### config.mk
export PLATFORM = ihp-sg13g2
export DESIGN_NAME = stack_exec_unit_flat
export DESIGN_NICKNAME = d
export VERILOG_FILES = /design/src/rtl/stack_exec_unit_if.sv /design/src/rtl/stack_exec_unit.sv /design/src/flat_wrapper.sv
export SDC_FILE = /design/constraint.sdc
export NUM_CORES = 1
export LEC_CHECK = 0
export BUFFER_PORTS_ARGS = -buffer_cell sg13g2_buf_2
export CELL_PAD_IN_SITES_DETAIL_PLACEMENT = 1
export CELL_PAD_IN_SITES_GLOBAL_PLACEMENT = 1
export CORE_MARGIN = 22
export CORE_UTILIZATION = 33
export CTS_CLUSTER_DIAMETER = 150
export DETAILED_ROUTE_END_ITERATION = 6
export HOLD_SLACK_MARGIN = 0.02
export PLACE_DENSITY = 0.62
export SYNTH_ARGS = -nofsm -noshare
export SYNTH_HDL_FRONTEND = slang
export SYNTH_SLANG_ARGS = --single-unit
### constraint.sdc
create_clock -name i_clock -period 7.9 [get_ports i_clock]
set_clock_uncertainty 0.05 [all_clocks]
set_input_delay 1.185 -clock i_clock [delete_from_list [all_inputs] [get_ports i_clock]]
set_output_delay 1.185 -clock i_clock [all_outputs]
set_load 0.01 [all_outputs]
### src/rtl/stack_exec_unit_if.sv
// -----------------------------------------------------------------------------
// stack_exec_unit_if
// Instruction handshake between the fetch side and stack_exec_unit.
//   instr_valid : fetch side holds a valid instruction on instr
//   instr_ready : execution unit can accept; a transfer happens when both are 1
//   instr       : [31:26] opcode, [15:0] immediate, [25:16] unused
// Modports: master = fetch side (drives valid/instr), slave = execution unit.
// -----------------------------------------------------------------------------
interface stack_exec_unit_if;
    logic        instr_valid;
    logic        instr_ready;
    logic [31:0] instr;

    modport master (output instr_valid, output instr, input instr_ready);
    modport slave  (input instr_valid, input instr, output instr_ready);
endinterface

### src/rtl/stack_exec_unit.sv
// -----------------------------------------------------------------------------
// stack_exec_unit
// Data-stack execution engine. Accepts one stack instruction per cycle over the
// if_instr handshake and executes it against an internal DEPTH x DATA_W stack.
// Overflow, underflow and illegal opcodes put the unit into a sticky FAULT state
// that only i_fault_clr (or reset) leaves.
//
// Build option: define STACK_SAT_EN to make ADD/SUB signed-saturating; with the
// macro undefined ADD/SUB wrap modulo 2^DATA_W.
//
// Ports:
//   i_clock      system clock, rising edge
//   i_reset      synchronous active-high reset
//   if_instr     slave side of the instruction handshake (valid/ready/instr)
//   i_fault_clr  leave FAULT; ignored while running
//   o_tos        top of stack (0 when empty)
//   o_nos        next on stack (0 when fewer than two entries)
//   o_depth      entry count 0..DEPTH
//   o_empty      depth == 0
//   o_full       depth == DEPTH
//   o_done       one-cycle pulse per instruction retired without fault
//   o_fault      high while in FAULT
//   o_fault_code 1 overflow, 2 underflow, 3 illegal; held until cleared
// -----------------------------------------------------------------------------
module stack_exec_unit #(
    parameter int DATA_W = 32,
    parameter int DEPTH  = 16,
    parameter int CNT_W  = $clog2(DEPTH + 1)
) (
    input  logic                     i_clock,
    input  logic                     i_reset,
    stack_exec_unit_if.slave         if_instr,
    input  logic                     i_fault_clr,
    output logic signed [DATA_W-1:0] o_tos,
    output logic signed [DATA_W-1:0] o_nos,
    output logic [CNT_W-1:0]         o_depth,
    output logic                     o_empty,
    output logic                     o_full,
    output logic                     o_done,
    output logic                     o_fault,
    output logic [1:0]               o_fault_code
);

    localparam int PTR_W = $clog2(DEPTH);

    localparam logic [5:0] OP_NOP  = 6'h00;
    localparam logic [5:0] OP_PUSH = 6'h01;
    localparam logic [5:0] OP_ADD  = 6'h02;
    localparam logic [5:0] OP_POP  = 6'h03;
    localparam logic [5:0] OP_SUB  = 6'h04;
    localparam logic [5:0] OP_DUP  = 6'h05;
    localparam logic [5:0] OP_SWAP = 6'h06;

    localparam logic [1:0] FC_NONE = 2'd0;
    localparam logic [1:0] FC_OVF  = 2'd1;
    localparam logic [1:0] FC_UNF  = 2'd2;
    localparam logic [1:0] FC_ILL  = 2'd3;

    typedef enum logic {ST_RUN, ST_FAULT} state_t;

`ifdef STACK_SAT_EN
    // b op a computed one bit wider; a disagreement between the two top bits
    // means the signed result left the representable range.
    function automatic logic signed [DATA_W-1:0] sat_addsub(
        input logic signed [DATA_W-1:0] b,
        input logic signed [DATA_W-1:0] a,
        input logic                     sub
    );
        logic signed [DATA_W:0] s;
        s = sub ? ($signed({b[DATA_W-1], b}) - $signed({a[DATA_W-1], a}))
                : ($signed({b[DATA_W-1], b}) + $signed({a[DATA_W-1], a}));
        if (s[DATA_W] != s[DATA_W-1])
            sat_addsub = s[DATA_W] ? {1'b1, {(DATA_W-1){1'b0}}}
                                   : {1'b0, {(DATA_W-1){1'b1}}};
        else
            sat_addsub = s[DATA_W-1:0];
    endfunction
`endif

    // Control state (reset)
    state_t            r_state;
    logic [CNT_W-1:0]  r_depth;
    logic              r_done;
    logic [1:0]        r_fault_code;

    // Stack storage (data, not reset: depth==0 masks stale contents)
    logic signed [DATA_W-1:0] r_stack [DEPTH];

    state_t                   w_state_nxt;
    logic [CNT_W-1:0]         w_depth_nxt;
    logic                     w_done_nxt;
    logic [1:0]               w_code_nxt;
    logic [5:0]               w_op;
    logic signed [31:0]       w_imm32;
    logic signed [DATA_W-1:0] w_imm;
    logic signed [DATA_W-1:0] w_a;
    logic signed [DATA_W-1:0] w_b;
    logic signed [DATA_W-1:0] w_arith;
    logic [PTR_W-1:0]         w_idx_a;
    logic [PTR_W-1:0]         w_idx_b;
    logic [PTR_W-1:0]         w_idx_push;
    logic                     w_accept;
    logic                     w_illegal;
    logic                     w_ovf;
    logic                     w_unf;
    logic                     w_err;
    logic                     w_commit;
    logic                     w_we0;
    logic [PTR_W-1:0]         w_idx0;
    logic signed [DATA_W-1:0] w_dat0;
    logic                     w_we1;
    logic [PTR_W-1:0]         w_idx1;
    logic signed [DATA_W-1:0] w_dat1;
    logic                     w_unused_bits;

    assign w_op          = if_instr.instr[31:26];
    assign w_unused_bits = ^if_instr.instr[25:16];
    assign w_imm32       = 32'($signed(if_instr.instr[15:0]));
    assign w_imm         = DATA_W'(w_imm32);

    // Pointer arithmetic truncates to the array index width; out-of-range
    // values only occur when the corresponding error check blocks the access.
    assign w_idx_a    = PTR_W'(r_depth - CNT_W'(1));
    assign w_idx_b    = PTR_W'(r_depth - CNT_W'(2));
    assign w_idx_push = PTR_W'(r_depth);
    assign w_a        = r_stack[w_idx_a];
    assign w_b        = r_stack[w_idx_b];

    assign w_accept  = if_instr.instr_valid && (r_state == ST_RUN);
    assign w_illegal = (w_op > OP_SWAP);
    assign w_ovf     = ((w_op == OP_PUSH) || (w_op == OP_DUP)) && (r_depth == CNT_W'(DEPTH));
    assign w_unf     = (((w_op == OP_ADD) || (w_op == OP_SUB) || (w_op == OP_SWAP)) && (r_depth < CNT_W'(2)))
                    || (((w_op == OP_POP) || (w_op == OP_DUP)) && (r_depth == '0));
    assign w_err     = w_illegal || w_ovf || w_unf;
    assign w_commit  = w_accept && !w_err;

`ifdef STACK_SAT_EN
    assign w_arith = sat_addsub(w_b, w_a, w_op == OP_SUB);
`else
    assign w_arith = (w_op == OP_SUB) ? (w_b - w_a) : (w_b + w_a);
`endif

    // Datapath: stack write ports and depth update for a retiring instruction
    always_comb begin
        w_we0       = 1'b0;
        w_idx0      = w_idx_push;
        w_dat0      = w_imm;
        w_we1       = 1'b0;
        w_idx1      = w_idx_b;
        w_dat1      = w_a;
        w_depth_nxt = r_depth;
        if (w_commit) begin
            case (w_op)
                OP_PUSH: begin
                    w_we0       = 1'b1;
                    w_depth_nxt = r_depth + CNT_W'(1);
                end
                OP_ADD, OP_SUB: begin
                    w_we0       = 1'b1;
                    w_idx0      = w_idx_b;
                    w_dat0      = w_arith;
                    w_depth_nxt = r_depth - CNT_W'(1);
                end
                OP_POP: w_depth_nxt = r_depth - CNT_W'(1);
                OP_DUP: begin
                    w_we0       = 1'b1;
                    w_dat0      = w_a;
                    w_depth_nxt = r_depth + CNT_W'(1);
                end
                OP_SWAP: begin
                    w_we0  = 1'b1;
                    w_idx0 = w_idx_a;
                    w_dat0 = w_b;
                    w_we1  = 1'b1;
                end
                default: ;
            endcase
        end
    end

    // FSM next state, fault code and retire pulse
    always_comb begin
        w_state_nxt = r_state;
        w_code_nxt  = r_fault_code;
        w_done_nxt  = 1'b0;
        case (r_state)
            ST_RUN: begin
                if (w_accept) begin
                    if (w_err) begin
                        w_state_nxt = ST_FAULT;
                        w_code_nxt  = w_illegal ? FC_ILL : (w_ovf ? FC_OVF : FC_UNF);
                    end else begin
                        w_done_nxt = 1'b1;
                    end
                end
            end
            ST_FAULT: begin
                if (i_fault_clr) begin
                    w_state_nxt = ST_RUN;
                    w_code_nxt  = FC_NONE;
                end
            end
            default: w_state_nxt = ST_RUN;
        endcase
    end

    // Stage boundary: control registers
    always_ff @(posedge i_clock) begin
        if (i_reset) begin
            r_state      <= ST_RUN;
            r_depth      <= '0;
            r_done       <= 1'b0;
            r_fault_code <= FC_NONE;
        end else begin
            r_state      <= w_state_nxt;
            r_depth      <= w_depth_nxt;
            r_done       <= w_done_nxt;
            r_fault_code <= w_code_nxt;
        end
    end

    // Stage boundary: stack storage
    always_ff @(posedge i_clock) begin
        if (w_we0) r_stack[w_idx0] <= w_dat0;
        if (w_we1) r_stack[w_idx1] <= w_dat1;
    end

    assign if_instr.instr_ready = (r_state == ST_RUN);
    assign o_tos        = (r_depth == '0) ? '0 : w_a;
    assign o_nos        = (r_depth < CNT_W'(2)) ? '0 : w_b;
    assign o_depth      = r_depth;
    assign o_empty      = (r_depth == '0);
    assign o_full       = (r_depth == CNT_W'(DEPTH));
    assign o_done       = r_done;
    assign o_fault      = (r_state == ST_FAULT);
    assign o_fault_code = r_fault_code;

endmodule

### src/flat_wrapper.sv
// flat-port wrapper written by rule: the top's interface ports become plain ports
module stack_exec_unit_flat 
#(
    parameter int DATA_W = 32,
    parameter int DEPTH  = 16,
    parameter int CNT_W  = $clog2(DEPTH + 1)
)
  (i_clock, i_reset, i_fault_clr, o_tos, o_nos, o_depth, o_empty, o_full, o_done, o_fault, o_fault_code, if_instr_instr_valid, if_instr_instr, if_instr_instr_ready);
  stack_exec_unit_if if_instr_i ();
  input  logic i_clock;
  input  logic i_reset;
  input  logic i_fault_clr;
  output logic signed [DATA_W-1:0] o_tos;
  output logic signed [DATA_W-1:0] o_nos;
  output logic [CNT_W-1:0] o_depth;
  output logic o_empty;
  output logic o_full;
  output logic o_done;
  output logic o_fault;
  output logic [1:0] o_fault_code;
  input wire logic [$bits(if_instr_i.instr_valid)-1:0] if_instr_instr_valid;
  input wire logic [$bits(if_instr_i.instr)-1:0] if_instr_instr;
  output wire logic [$bits(if_instr_i.instr_ready)-1:0] if_instr_instr_ready;
  assign if_instr_i.instr_valid = if_instr_instr_valid;
  assign if_instr_i.instr = if_instr_instr;
  assign if_instr_instr_ready = if_instr_i.instr_ready;
  stack_exec_unit #(.DATA_W(DATA_W), .DEPTH(DEPTH), .CNT_W(CNT_W)) u_core (.i_clock(i_clock), .i_reset(i_reset), .if_instr(if_instr_i), .i_fault_clr(i_fault_clr), .o_tos(o_tos), .o_nos(o_nos), .o_depth(o_depth), .o_empty(o_empty), .o_full(o_full), .o_done(o_done), .o_fault(o_fault), .o_fault_code(o_fault_code));
endmodule
; Word level (Yosys, flattened, before mapping)
; Memories as Yosys holds them, arrays and structs flattened.
; Cells that the tools add are included.
[word_totals]
wordCells = 73
ff_bits = 9
in_bits = 36
ram_bits = 512
mem_count = 1
[mem_list]
columns = name, words, word_bits, read_ports, rd_clocked_by_memory_dff, write_ports, line_no
row1 = u_core.r_stack, 16, 32, 2, 0, 2, stack_exec_unit.sv:87  ; logic signed [DATA_W-1:0] r_stack [DEPTH];
[classes]
n_reduce_logical = 22
n_eq_ne = 10
addsub = 5
magnitude_cmp = 2
mux = 27
bitwise_logic = 2
[op_table]
columns = cell, count
row1 = $mux 32, 4
row2 = $pmux 32 s3, 1
row3 = $add 32x32->32, 1
row4 = $sub 32x32->32, 1
row5 = $eq 6x3->1 const B, 3
row6 = $eq 6x2->1 const B, 2
row7 = $mux 1, 12
row8 = $mux 2, 5
row9 = $pmux 5 s2, 1
row10 = $pmux 4 s2, 1
row11 = $logic_or 1x1->1, 7
row12 = $eq 6x1->1 const B, 1
row13 = $gt 6x3->1 const B, 1
row14 = $reduce_or 3->1, 2
row15 = $add 5x1->5 const B, 1
row16 = $eq 5x5->1 const B, 1
row17 = $logic_and 1x1->1, 5
row18 = $logic_not 5->1, 1
row19 = $lt 5x2->1 const B, 1
row20 = $reduce_or 5->1, 1
row21 = $sub 5x1->5 const B, 1
row22 = $mux 4, 1
row23 = $ne 2x1->1 const B, 2
row24 = $pmux 2 s2, 1
row25 = other kinds (9), 11

; Logic depth before layout (Yosys ltp)
; Gate-level depths: netlist (run 1).
[logic_depth]
depth_word = 11
depth_mapped = 37
mapped_depth_nobuf = 22

; Least setup slack after synthesis (run 1)
; OpenSTA, ideal clock, no wires.
[synth_timing]
path_kind = input to register
from = in if_instr_instr[30]
to = mem u_core.r_stack[6][31]
setup_time_ns = 0.122
stages = 31
arrival_ns = 4.264
required_time_ns = 7.728
setup_slack_ns = 3.464
cell_sequence = nor3_1 -> buf_2 -> and2_1 -> buf_1 -> and2_1 -> buf_1 -> nor2_1 -> o21ai_1 -> nand4_1 -> and4_1 -> a221oi_1 -> o21ai_1 -> buf_2 -> o21ai_1 -> buf_2 -> o21ai_1 -> buf_4 -> and3_1 -> nor4_1 -> a21o_2 -> buf_8 -> a22oi_1 -> or2_2 -> buf_8 -> a221oi_1 -> nor4_2 -> or4_1 -> buf_8 -> buf_16 -> nand2_2 -> nand2_1
[synth_rtl]
columns = element, line_no
row1 = start: declaration, flat_wrapper.sv:22  ; input wire logic [$bits(if_instr_i.instr)-1:0] if_instr_instr;
row2 = end: declaration, stack_exec_unit.sv:87

==> out/qor.yml, run 1 <==
wl_mm: 232
worstHoldPathType: "flop to flop"
max_slew_margin_pct: 54.6
register_area_um2: 25500
power_mw: 6.60
dpl_cell_area_um2: 68400
setup_viol: 0
synth_top_area_share_pct: 38.4
dp_hpwl_mm: 179
cts_sinks: 521
netlist_top_cells_area: "dfrbpq_1 (38%), mux4_1 (11%), a22oi_1 (9.0%), o21ai_1 (8.8%), mux2_1 (3.6%)"
path_max_fanout: 8
utilization_pct: 36.4
drv_fanout: 1
start_kind: "flop"
die_h_um: 493
cap_violations: 0
ant_nets: 0
cp.arrival_ns: 6.76
yosysMostFrequentCell: "o21ai_1"
synth_commonest_cells: "o21ai_1 (641), a22oi_1 (548), dfrbpq_1 (521)"
yosysTopAreaCell: "dfrbpq_1"
cts_buffers: 83
num_rows: 118
cts_setup_buffers: 0
cellPowerDensity_nw_per_um2: 90.6
clk_latency_ns: 0.37
drtPass1Iterations: 5
min_period_over_period_pct: 83.0
antenna_cells: 0
syn_inst: 3979
die_x_um: 493
p_seq_share_pct: 54.4
end_kind: "flop"
synth.distinct_cells: 47
cts.clk_slew.worst_paths_ns: 0.03
power.share.combinational_pct: 4.0
die_area_um2: 243000
final-hold-violation-count: 0
layout-drive-gt1-share_pct: 5.49
htree_levels: 4
drt-initial-drc-count: 2779
cts-root-buf: "buf_16"
outcome: "finished, violations left"
grt_pass1_vias: 34359
slew_viol_final: 0
antenna_found_initial: 1
drc: 0
ctsResizeCount: 0
nWellTaps: 0
layout_min_cycle_time_ns: 6.56
vias_per_cell: 7.47
synth.yosys.warnings: 1
hold_buffers: 0
path_class: "flop to flop"
switching_power_mw: 1.12
ios: 112
ys.flop_type: "dfrbpq_1"
fin_setup_tns_ns: 0
synth_seq_cells: 521
rr_worst_depth: 27
via_count: 34866
fmax_ghz: 0.152
grt_usage_pct: 12.0
p_clk_share_pct: 41.6
p_sw_share_pct: 17.0
overflow: 0
nets: 4687
fillerInstances: 14034
min_path_cells: 2
p_leak_nw: 7910
coreArea_um2: 200000
vdd_drop_max_uv: 3340
avgSynthCellArea_um2: 16.7
cts_tree: "built"
p_int_mw: 5.47
violations: "max-fanout violations"
clock_path_buffers: 3
worstPathRequired_ns: 8.10
worst_pin_slew_ns: 1.14
multiInputGateArea_um2: 33500
io_buffers: 101
grt_max_degree: 17
globalplace.congestion: 0.533
initial_core_util_pct: 33.2
synth_area_um2: 66400
fin_area_um2: 72800
grt_pass1_wl_mm: 319
synth-seq-area-share_pct: 38.4
wire_per_inst_um: 49.7
rsz0062_at_grt: "false"
area_delta_synth_final_pct: 9.65
-- cells by family after synthesis --
family	count (synthesis)	share of synthesized area [%]
other cells	1	0.0109
simple gates	904	11.9
compound gates	1453	22.2
flops	521	38.4
buf+inv	698	11.2
mux	320	14.4
xor+xnor	82	1.79
-- cell type report --
type	instances	area share, %
Tie cell	521	5.19
Multi-Input combinational cell	2759	45.9
Inverter	85	0.658
Clock buffer	98	6.10
Clock inverter	1	0.00747
Timing Repair Buffer	680	7.05
Sequential cell	521	35.0
-- per-stage QoR --
stage	worst slack [ns]	cells	hold WS [ns]
6_report	1.34	4665	0.254
5_1_grt	0.753	4665	0.264
4_1_cts	1.30	4665	0.255
3_5_place_dp	1.35	4566	0.247
3_3_place_gp	1.47	4566	0.241
2_1_floorplan	3.46	4499	0.220
-- worst max-delay path, cell delays in order (launching register included) --
cell      delay [ns]
dfrbpq_1        0.30
buf_1           0.29
buf_2           0.23
buf_1           0.31
buf_1           0.34
mux4_1          0.32
a22oi_1         0.18
nand2b_1        0.27
a221oi_1        0.37
nand3_1         0.16
a221oi_1        0.35
nand2_1         0.14
nand4_1         0.09
o21ai_1         0.18
o21ai_1         0.32
o21ai_1         0.34
a22oi_1         0.19
nor4_2          0.07
o21ai_1         0.32
a22oi_1         0.17
or2_2           0.17
a221oi_1        0.28
nor4_2          0.11
or4_1           0.27
buf_1           0.23
buf_1           0.24
nand2_1         0.08
nand2_1         0.06
-- sequential cells by signal, summed over array words and instances (netlist names) --
name,count
u_core.o_done,1
u_core.o_depth,5
u_core.o_fault,1
u_core.o_fault_code,2
u_core.r_stack,512
-- power by group through the flow --
stage	logic, mW	registers [mW]	clock network, mW
2_1_floorplan	0.217	3.62	0
3_3_place_gp	0.254	3.62	0
3_5_place_dp	0.255	3.62	0
4_1_cts	0.257	3.59	2.72
5_1_grt	0.290	3.59	2.82
6_report	0.264	3.59	2.74
-- final timing paths --
kind,slack (ns),endpoint,from
setup reg to reg,1.34,u_core.r_stack[1][31]$_DFFE_PP_,u_core.o_depth[1]$_SDFFE_PP0P_
hold / removal,0.25,u_core.o_fault_code[0]$_SDFFE_PP0P_,u_core.o_fault_code[0]$_SDFFE_PP0P_
hold reg to reg,0.25,u_core.o_fault_code[0]$_SDFFE_PP0P_,u_core.o_fault_code[0]$_SDFFE_PP0P_
setup / recovery,1.34,u_core.r_stack[1][31]$_DFFE_PP_,u_core.o_depth[1]$_SDFFE_PP0P_
-- placed cells by master (no fill, tap or decap), drive strengths merged, types with 17 or more instances in the layout --
cell type  Yosys  routed
nor2         204     204
and2          94      94
a22oi        548     548
mux4         189     189
xor2          17      17
a21o          20      20
nand2        219     219
inv           85      86
dfrbpq       521     521
a21oi        157     157
o21ai        641     641
mux2         131     131
tiehi          1     521
nand3         42      42
nor3          73      73
buf          610     778
nor2b         65      65
nand2b        91      91
xnor2         65      65
nor4          24      24
or2           25      25
a221oi        87      87
-- metal layers --
metal | GRT usage (%) | routed length [µm]
Metal2 | 26.8 | 107000
Metal3 | 21.2 | 114000
Metal4 | 0.371 | 11200
Metal5 | 0.0681 | 576
Note: power is estimated with default switching activity, not from simulation.
==> inputs of run 2 (changes only) <==
--- a/config.mk
+++ b/config.mk
@@ -13,7 +13,7 @@
 export CTS_CLUSTER_DIAMETER = 150
 export DETAILED_ROUTE_END_ITERATION = 6
 export HOLD_SLACK_MARGIN = 0.02
-export PLACE_DENSITY = 0.62
+export PLACE_DENSITY = 0.65
 export SYNTH_ARGS = -nofsm -noshare
 export SYNTH_HDL_FRONTEND = slang
 export SYNTH_SLANG_ARGS = --single-unit
==> constraint.sdc (replaced) <==
create_clock -name i_clock -period 5.69 [get_ports i_clock]
set_clock_uncertainty 0.05 [all_clocks]
set_input_delay 0.8535 -clock i_clock [delete_from_list [all_inputs] [get_ports i_clock]]
set_output_delay 0.8535 -clock i_clock [all_outputs]
set_load 0.01 [all_outputs]
==> out/qor.yml, run 2 (synthesis results as in run 1) <==
outcome: "finished, violations left"
violations: "max-fanout violations"
die_x_um: 493
nets: 4778
hold_slack_ns: 0.253
antenna_cells: 0
largest_reg_flops: 512
cp_slowest_cell: "buf_1"
initial_core_util_pct: 33.2
final_cells: 4756
critical_path.max_stage_delay_ns: 0.31
drtPass1Iterations: 5
register_area_um2: 25500
r2r-start: "u_core.o_depth[0]$_SDFFE_PP0P_"
cts.clk_slew.worst_paths_ns: 0.03
cp.arrival_ns: 5.57
num_rows: 118
wl_mm: 233
start_kind: "flop"
htree_levels: 4
grt_pass1_wl_mm: 321
p_leak_nw: 7850
grt_pass1_vias: 35176
setup_viol: 0
io_buffers: 101
via_count: 35806
min_path_cells: 2
regMostFlops: "u_core.r_stack"
fillerInstances: 14045
cts_sinks: 521
metal4_length_mm: 14.8
rr_worst_depth: 28
die_h_um: 493
layout_min_cycle_time_ns: 5.39
final_common_cell: "o21ai_1"
vias_per_cell: 7.53
power.share.combinational_pct: 4.1
vdd_drop_max_uv: 3070
worstHoldPathType: "flop to flop"
p_sw_share_pct: 17.0
fmax_ghz: 0.186
multiInputGateArea_um2: 33500
switching_power_mw: 1.55
cellPowerDensity_nw_per_um2: 124
hold_buffers: 0
grt_usage_pct: 12.0
slew_viol_final: 0
metal3_length_mm: 109
end_kind: "flop"
drc: 0
cap_violations: 0
critPathLaunch: "u_core.o_depth[0]$_SDFFE_PP0P_"
ios: 112
final_cell_mix: "o21ai_1 (641), buf_1 (605), a22oi_1 (548)"
final-hold-violation-count: 0
coreArea_um2: 200000
fin_area_um2: 73700
max_slew_margin_pct: 57.8
overflow: 0
r2r_end: "u_core.r_stack[3][31]$_DFFE_PP_"
area_delta_synth_final_pct: 10.9
top_layer: "Metal5"
grt_max_degree: 17
r2r_setup_slack_ns: 0.30
clock_path_buffers: 3
cts-root-buf: "buf_16"
clk_latency_ns: 0.36
min_period_over_period_pct: 94.6
cts_buffers: 83
die_area_um2: 243000
dpl_cell_area_um2: 69100
wire_per_inst_um: 48.9
placedCellCount: 4651
min_from: "u_core.o_fault_code[0]$_SDFFE_PP0P_"
nWellTaps: 0
antenna_found_initial: 0
p_seq_share_pct: 54.4
worstPathRequired_ns: 5.87
dp_hpwl_mm: 180
path_class: "flop to flop"
path_max_fanout: 8
globalplace.congestion: 0.540
p_clk_share_pct: 41.5
drv_fanout: 1
drt-metal2-wl_mm: 107
min_delay_worst_endpoint: "u_core.o_fault_code[0]$_SDFFE_PP0P_"
worst_pin_slew_ns: 1.06
p_int_mw: 7.61
drt-initial-drc-count: 3103
layout-drive-gt1-share_pct: 6.67
ant_nets: 0
crit_top_cell: "buf_1"
cts_tree: "built"
-- run 2: changes by cell type in the layout (fill, tap and decap cells not counted), sizes merged --
| cell | change |
|---|---|
| buf | +91 |
-- run 2: cell type report --
class                      count  share of cell area, %
inverter                      85                  0.650
sequential                   521                   34.6
timing repair buffer         771                   8.10
clock inverter                 1                0.00739
tie                          521                   5.13
clock buffer                  98                   6.03
multi-input combinational   2759                   45.4
-- run 2: routing by layer --
metal / vias to the layer above / GRT usage [%]
Metal5: - / 0.305
Metal1: 16273 / -
Metal3: 1656 / 20.3
Metal4: 109 / 0.868
Metal2: 17768 / 27.2
-- run 2: per-stage QoR --
stage,TNS (ns),setup WS [ns],util (%),power [mW]
final,0,0.305,36.8,9.17
after global routing,-0.0175,-0.0143,36.8,9.31
after CTS,0,0.247,36.8,9.12
after detailed placement,0,0.270,34.6,5.39
after global placement,0,0.348,34.6,5.38
after floorplan,0,1.59,-,5.33
-- run 2: power groups by stage --
stage | clock network, mW | registers, mW | logic (mW)
finish | 3.80 | 4.99 | 0.378
global route | 3.91 | 4.99 | 0.417
CTS | 3.77 | 4.99 | 0.361
detailed placement | 0 | 5.03 | 0.359
global placement | 0 | 5.03 | 0.356
floorplan | 0 | 5.03 | 0.301
-- run 2: critical path, delay by kind of cell (launching register included) --
| family | cells | cell delay (ns) |
|---|---|---|
| muxes | 2 | 0.46 |
| DFF | 1 | 0.29 |
| xor gates and xnor gates | 1 | 0.14 |
| AOI/OAI and AO/OA | 3 | 0.55 |
| and+or+nand+nor | 14 | 2.29 |
| buffers and inverters | 8 | 1.44 |
-- run 2: how the worst max path moves through the flow --
| stage | end | slack, ns | depth (start not counted) |
|---|---|---|---|
| after floorplan | u_core.r_stack[6][31]$_DFFE_PP_ | 1.59 | 31 |
| after global placement | u_core.r_stack[3][31]$_DFFE_PP_ | 0.35 | 27 |
| after detailed placement | u_core.r_stack[0][31]$_DFFE_PP_ | 0.27 | 27 |
| after CTS | u_core.r_stack[0][31]$_DFFE_PP_ | 0.25 | 27 |
| after global routing | u_core.r_stack[0][31]$_DFFE_PP_ | -0.01 | 30 |
| final | u_core.r_stack[3][31]$_DFFE_PP_ | 0.30 | 28 |
-- run 2: timing repair --
item	in CTS	in global routing
endpoints found under the hold margin	0	0
setup endpoints to repair	0	32
resized for setup	0	0
setup buffers	0	6
==> inputs of run 3 (changes only) <==
--- a/config.mk
+++ b/config.mk
@@ -5,6 +5,7 @@
 export SDC_FILE = /design/constraint.sdc
 export NUM_CORES = 1
 export LEC_CHECK = 0
+export ABC_AREA = 1
 export BUFFER_PORTS_ARGS = -buffer_cell sg13g2_buf_2
 export CELL_PAD_IN_SITES_DETAIL_PLACEMENT = 1
 export CELL_PAD_IN_SITES_GLOBAL_PLACEMENT = 1
@@ -13,7 +14,7 @@
 export CTS_CLUSTER_DIAMETER = 150
 export DETAILED_ROUTE_END_ITERATION = 6
 export HOLD_SLACK_MARGIN = 0.02
-export PLACE_DENSITY = 0.65
+export PLACE_DENSITY = 0.64
 export SYNTH_ARGS = -nofsm -noshare
 export SYNTH_HDL_FRONTEND = slang
 export SYNTH_SLANG_ARGS = --single-unit
==> constraint.sdc (replaced) <==
create_clock -name i_clock -period 6.8 [get_ports i_clock]
set_clock_uncertainty 0.05 [all_clocks]
set_input_delay 1.02 -clock i_clock [delete_from_list [all_inputs] [get_ports i_clock]]
set_output_delay 1.02 -clock i_clock [all_outputs]
set_load 0.01 [all_outputs]
==> out/qor.yml, run 3 <==
p_seq_share_pct: 53.7
layout_min_cycle_time_ns: 6.14
synth.distinct_cells: 38
end_kind: "flop"
fillerInstances: 13126
worstHoldPathType: "flop to flop"
worstPathRequired_ns: 6.97
violations: "max-fanout violations"
area_delta_synth_final_pct: 15.7
drtPass1Iterations: 5
wl_mm: 242
overflow: 0
critical_path.max_stage_delay_ns: 0.31
min_from: "u_core.o_fault_code[1]$_SDFFE_PP0P_"
min_period_over_period_pct: 90.3
cts.clk_slew.worst_paths_ns: 0.03
post-place-ws_ns: 0.0823
switching_power_mw: 1.39
grt_pass1_vias: 36257
synth_area_um2: 59900
drc: 0
grt_usage_pct: 13.7
layout-drive-gt1-share_pct: 5.91
cts_buffers: 83
max_slew_margin_pct: 48.3
cp_slowest_cell: "buf_1"
fin_setup_tns_ns: 0
netlist_top_cells_area: "dfrbpq_1 (43%), a22oi_1 (14%), nand2_1 (8.3%), o21ai_1 (7.6%), nand3_1 (4.3%)"
dp_hpwl_mm: 184
start_kind: "flop"
drv_fanout: 1
cp.arrival_ns: 6.31
syn_inst: 4273
initial_core_util_pct: 33.2
cts_tree: "built"
drt-initial-drc-count: 3313
final-hold-violation-count: 0
ios: 112
final_common_cell: "a22oi_1"
r2r-start: "u_core.o_depth[2]$_SDFFE_PP0P_"
synth.yosys.warnings: 1
largest_reg_flops: 512
yosysMostFrequentCell: "a22oi_1"
p_clk_share_pct: 41.0
path_class: "flop to flop"
synth-seq-area-share_pct: 42.6
fmax_ghz: 0.163
grt_pass1_wl_mm: 332
io_buffers: 101
slew_viol_final: 0
clk_latency_ns: 0.35
vdd_drop_max_uv: 2850
via_count: 37298
globalplace.congestion: 0.531
crit_top_cell: "nand2_2"
wire_per_inst_um: 46.9
rsz0062_at_grt: "false"
antenna_found_initial: 1
yosysTopAreaCell: "dfrbpq_1"
synth_seq_cells: 521
nWellTaps: 0
ys.flop_type: "dfrbpq_1"
cts-root-buf: "buf_16"
ant_nets: 0
final_cell_mix: "a22oi_1 (766), nand2_1 (685), buf_1 (612)"
vias_per_cell: 7.23
num_rows: 112
synth_commonest_cells: "a22oi_1 (766), nand2_1 (686), dfrbpq_1 (521)"
hold_slack_ns: 0.249
die_h_um: 470
outcome: "finished, violations left"
clock_path_buffers: 3
regMostFlops: "u_core.r_stack"
critPathLaunch: "u_core.o_depth[2]$_SDFFE_PP0P_"
die_area_um2: 221000
die_x_um: 470
p_leak_nw: 6770
setup_viol: 0
final.setup.worst_slack_ns: 0.661
cellPowerDensity_nw_per_um2: 112
worst_pin_slew_ns: 1.30
cap_violations: 0
synth_top_area_share_pct: 42.6
p_sw_share_pct: 17.9
htree_levels: 4
avgSynthCellArea_um2: 14.0
nets: 5179
grt_max_degree: 17
coreArea_um2: 180000
path_max_fanout: 8
antenna_cells: 0
p_int_mw: 6.38
cts_sinks: 521
power.share.combinational_pct: 5.4
## run 3: cell count changes after synthesis, moves of 51 or more
cell,change
mux4_1,-189
o21ai_1,-140
nand3_1,+244
nor3_1,-51
mux2_1,-130
buf_2,-58
nand2_1,+479
buf_8,-56
a22oi_1,+218
inv_1,+112
nand4_1,+55
and2_1,-79
## run 3: worst max-delay path, delay by kind of cell (launching register included)
kind | cells | cell delay, ns
compound gates | 1 | 0.29
xor+xnor | 2 | 0.19
buf+inv | 6 | 1.17
flops | 1 | 0.23
simple gates | 32 | 4.05
## run 3: metrics by stage
stage	utilization, %	area (µm²)	total power [mW]	cells
final	38.4	69300	7.78	5157
after detailed placement	35.9	64600	4.61	5044
after global routing	38.4	69300	7.93	5157
after CTS	38.3	69100	7.74	5143
after global placement	35.9	64600	4.61	5044
after floorplan	-	63700	4.50	4793
## run 3: path summary, 6_finish.rpt
| kind | to | slack (ns) | depth (start not counted) |
|---|---|---|---|
| max | u_core.r_stack[15][30]$_DFFE_PP_ | 0.66 | 41 |
| min | u_core.o_fault_code[1]$_SDFFE_PP0P_ | 0.25 | 2 |
| max reg2reg | u_core.r_stack[15][30]$_DFFE_PP_ | 0.66 | 41 |
| min reg2reg | u_core.o_fault_code[1]$_SDFFE_PP0P_ | 0.25 | 2 |
## run 3: layout make-up
cell class              count  area, µm²  share of cell area (%)
multi-input cells        3060      28600                    41.3
flip-flops and latches    521      25500                    36.8
repair buffers            743       5700                    8.23
clock buffers              98       4450                    6.42
tie cells                 521       3780                    5.46
inverters                 213       1220                    1.76
clock inverters             1       5.44                 0.00786
## run 3: timing repair
item                                    CTS  global route
endpoints found under the setup margin    0           136
setup buffers                             0            14
resized for setup                         0            10
hold buffers                              0             0
## run 3: routing by layer
layer,vias to the layer above,track usage (%),routed length [µm]
Metal5,-,0.107,1100
Metal4,76,0.741,16400
Metal3,1885,23.7,115000
Metal2,18407,31.1,109000
Metal1,16930,-,-
## run 3: cell families after synthesis
group / count (synthesis) / synth area share, %
other cells: 1 / 0.0121
xor+xnor: 40 / 0.970
flops: 521 / 42.6
buf+inv: 691 / 9.66
compound gates: 1509 / 25.9
mux: 1 / 0.0303
simple gates: 1510 / 20.8
## run 3: power by group through the flow
| stage | sequential (mW) | clock (mW) | combinational [mW] |
|---|---|---|---|
| after CTS | 4.18 | 3.16 | 0.402 |
| after detailed placement | 4.21 | 0 | 0.400 |
| final | 4.18 | 3.19 | 0.417 |
| after floorplan | 4.21 | 0 | 0.290 |
| after global placement | 4.21 | 0 | 0.394 |
| after global routing | 4.18 | 3.29 | 0.464 |
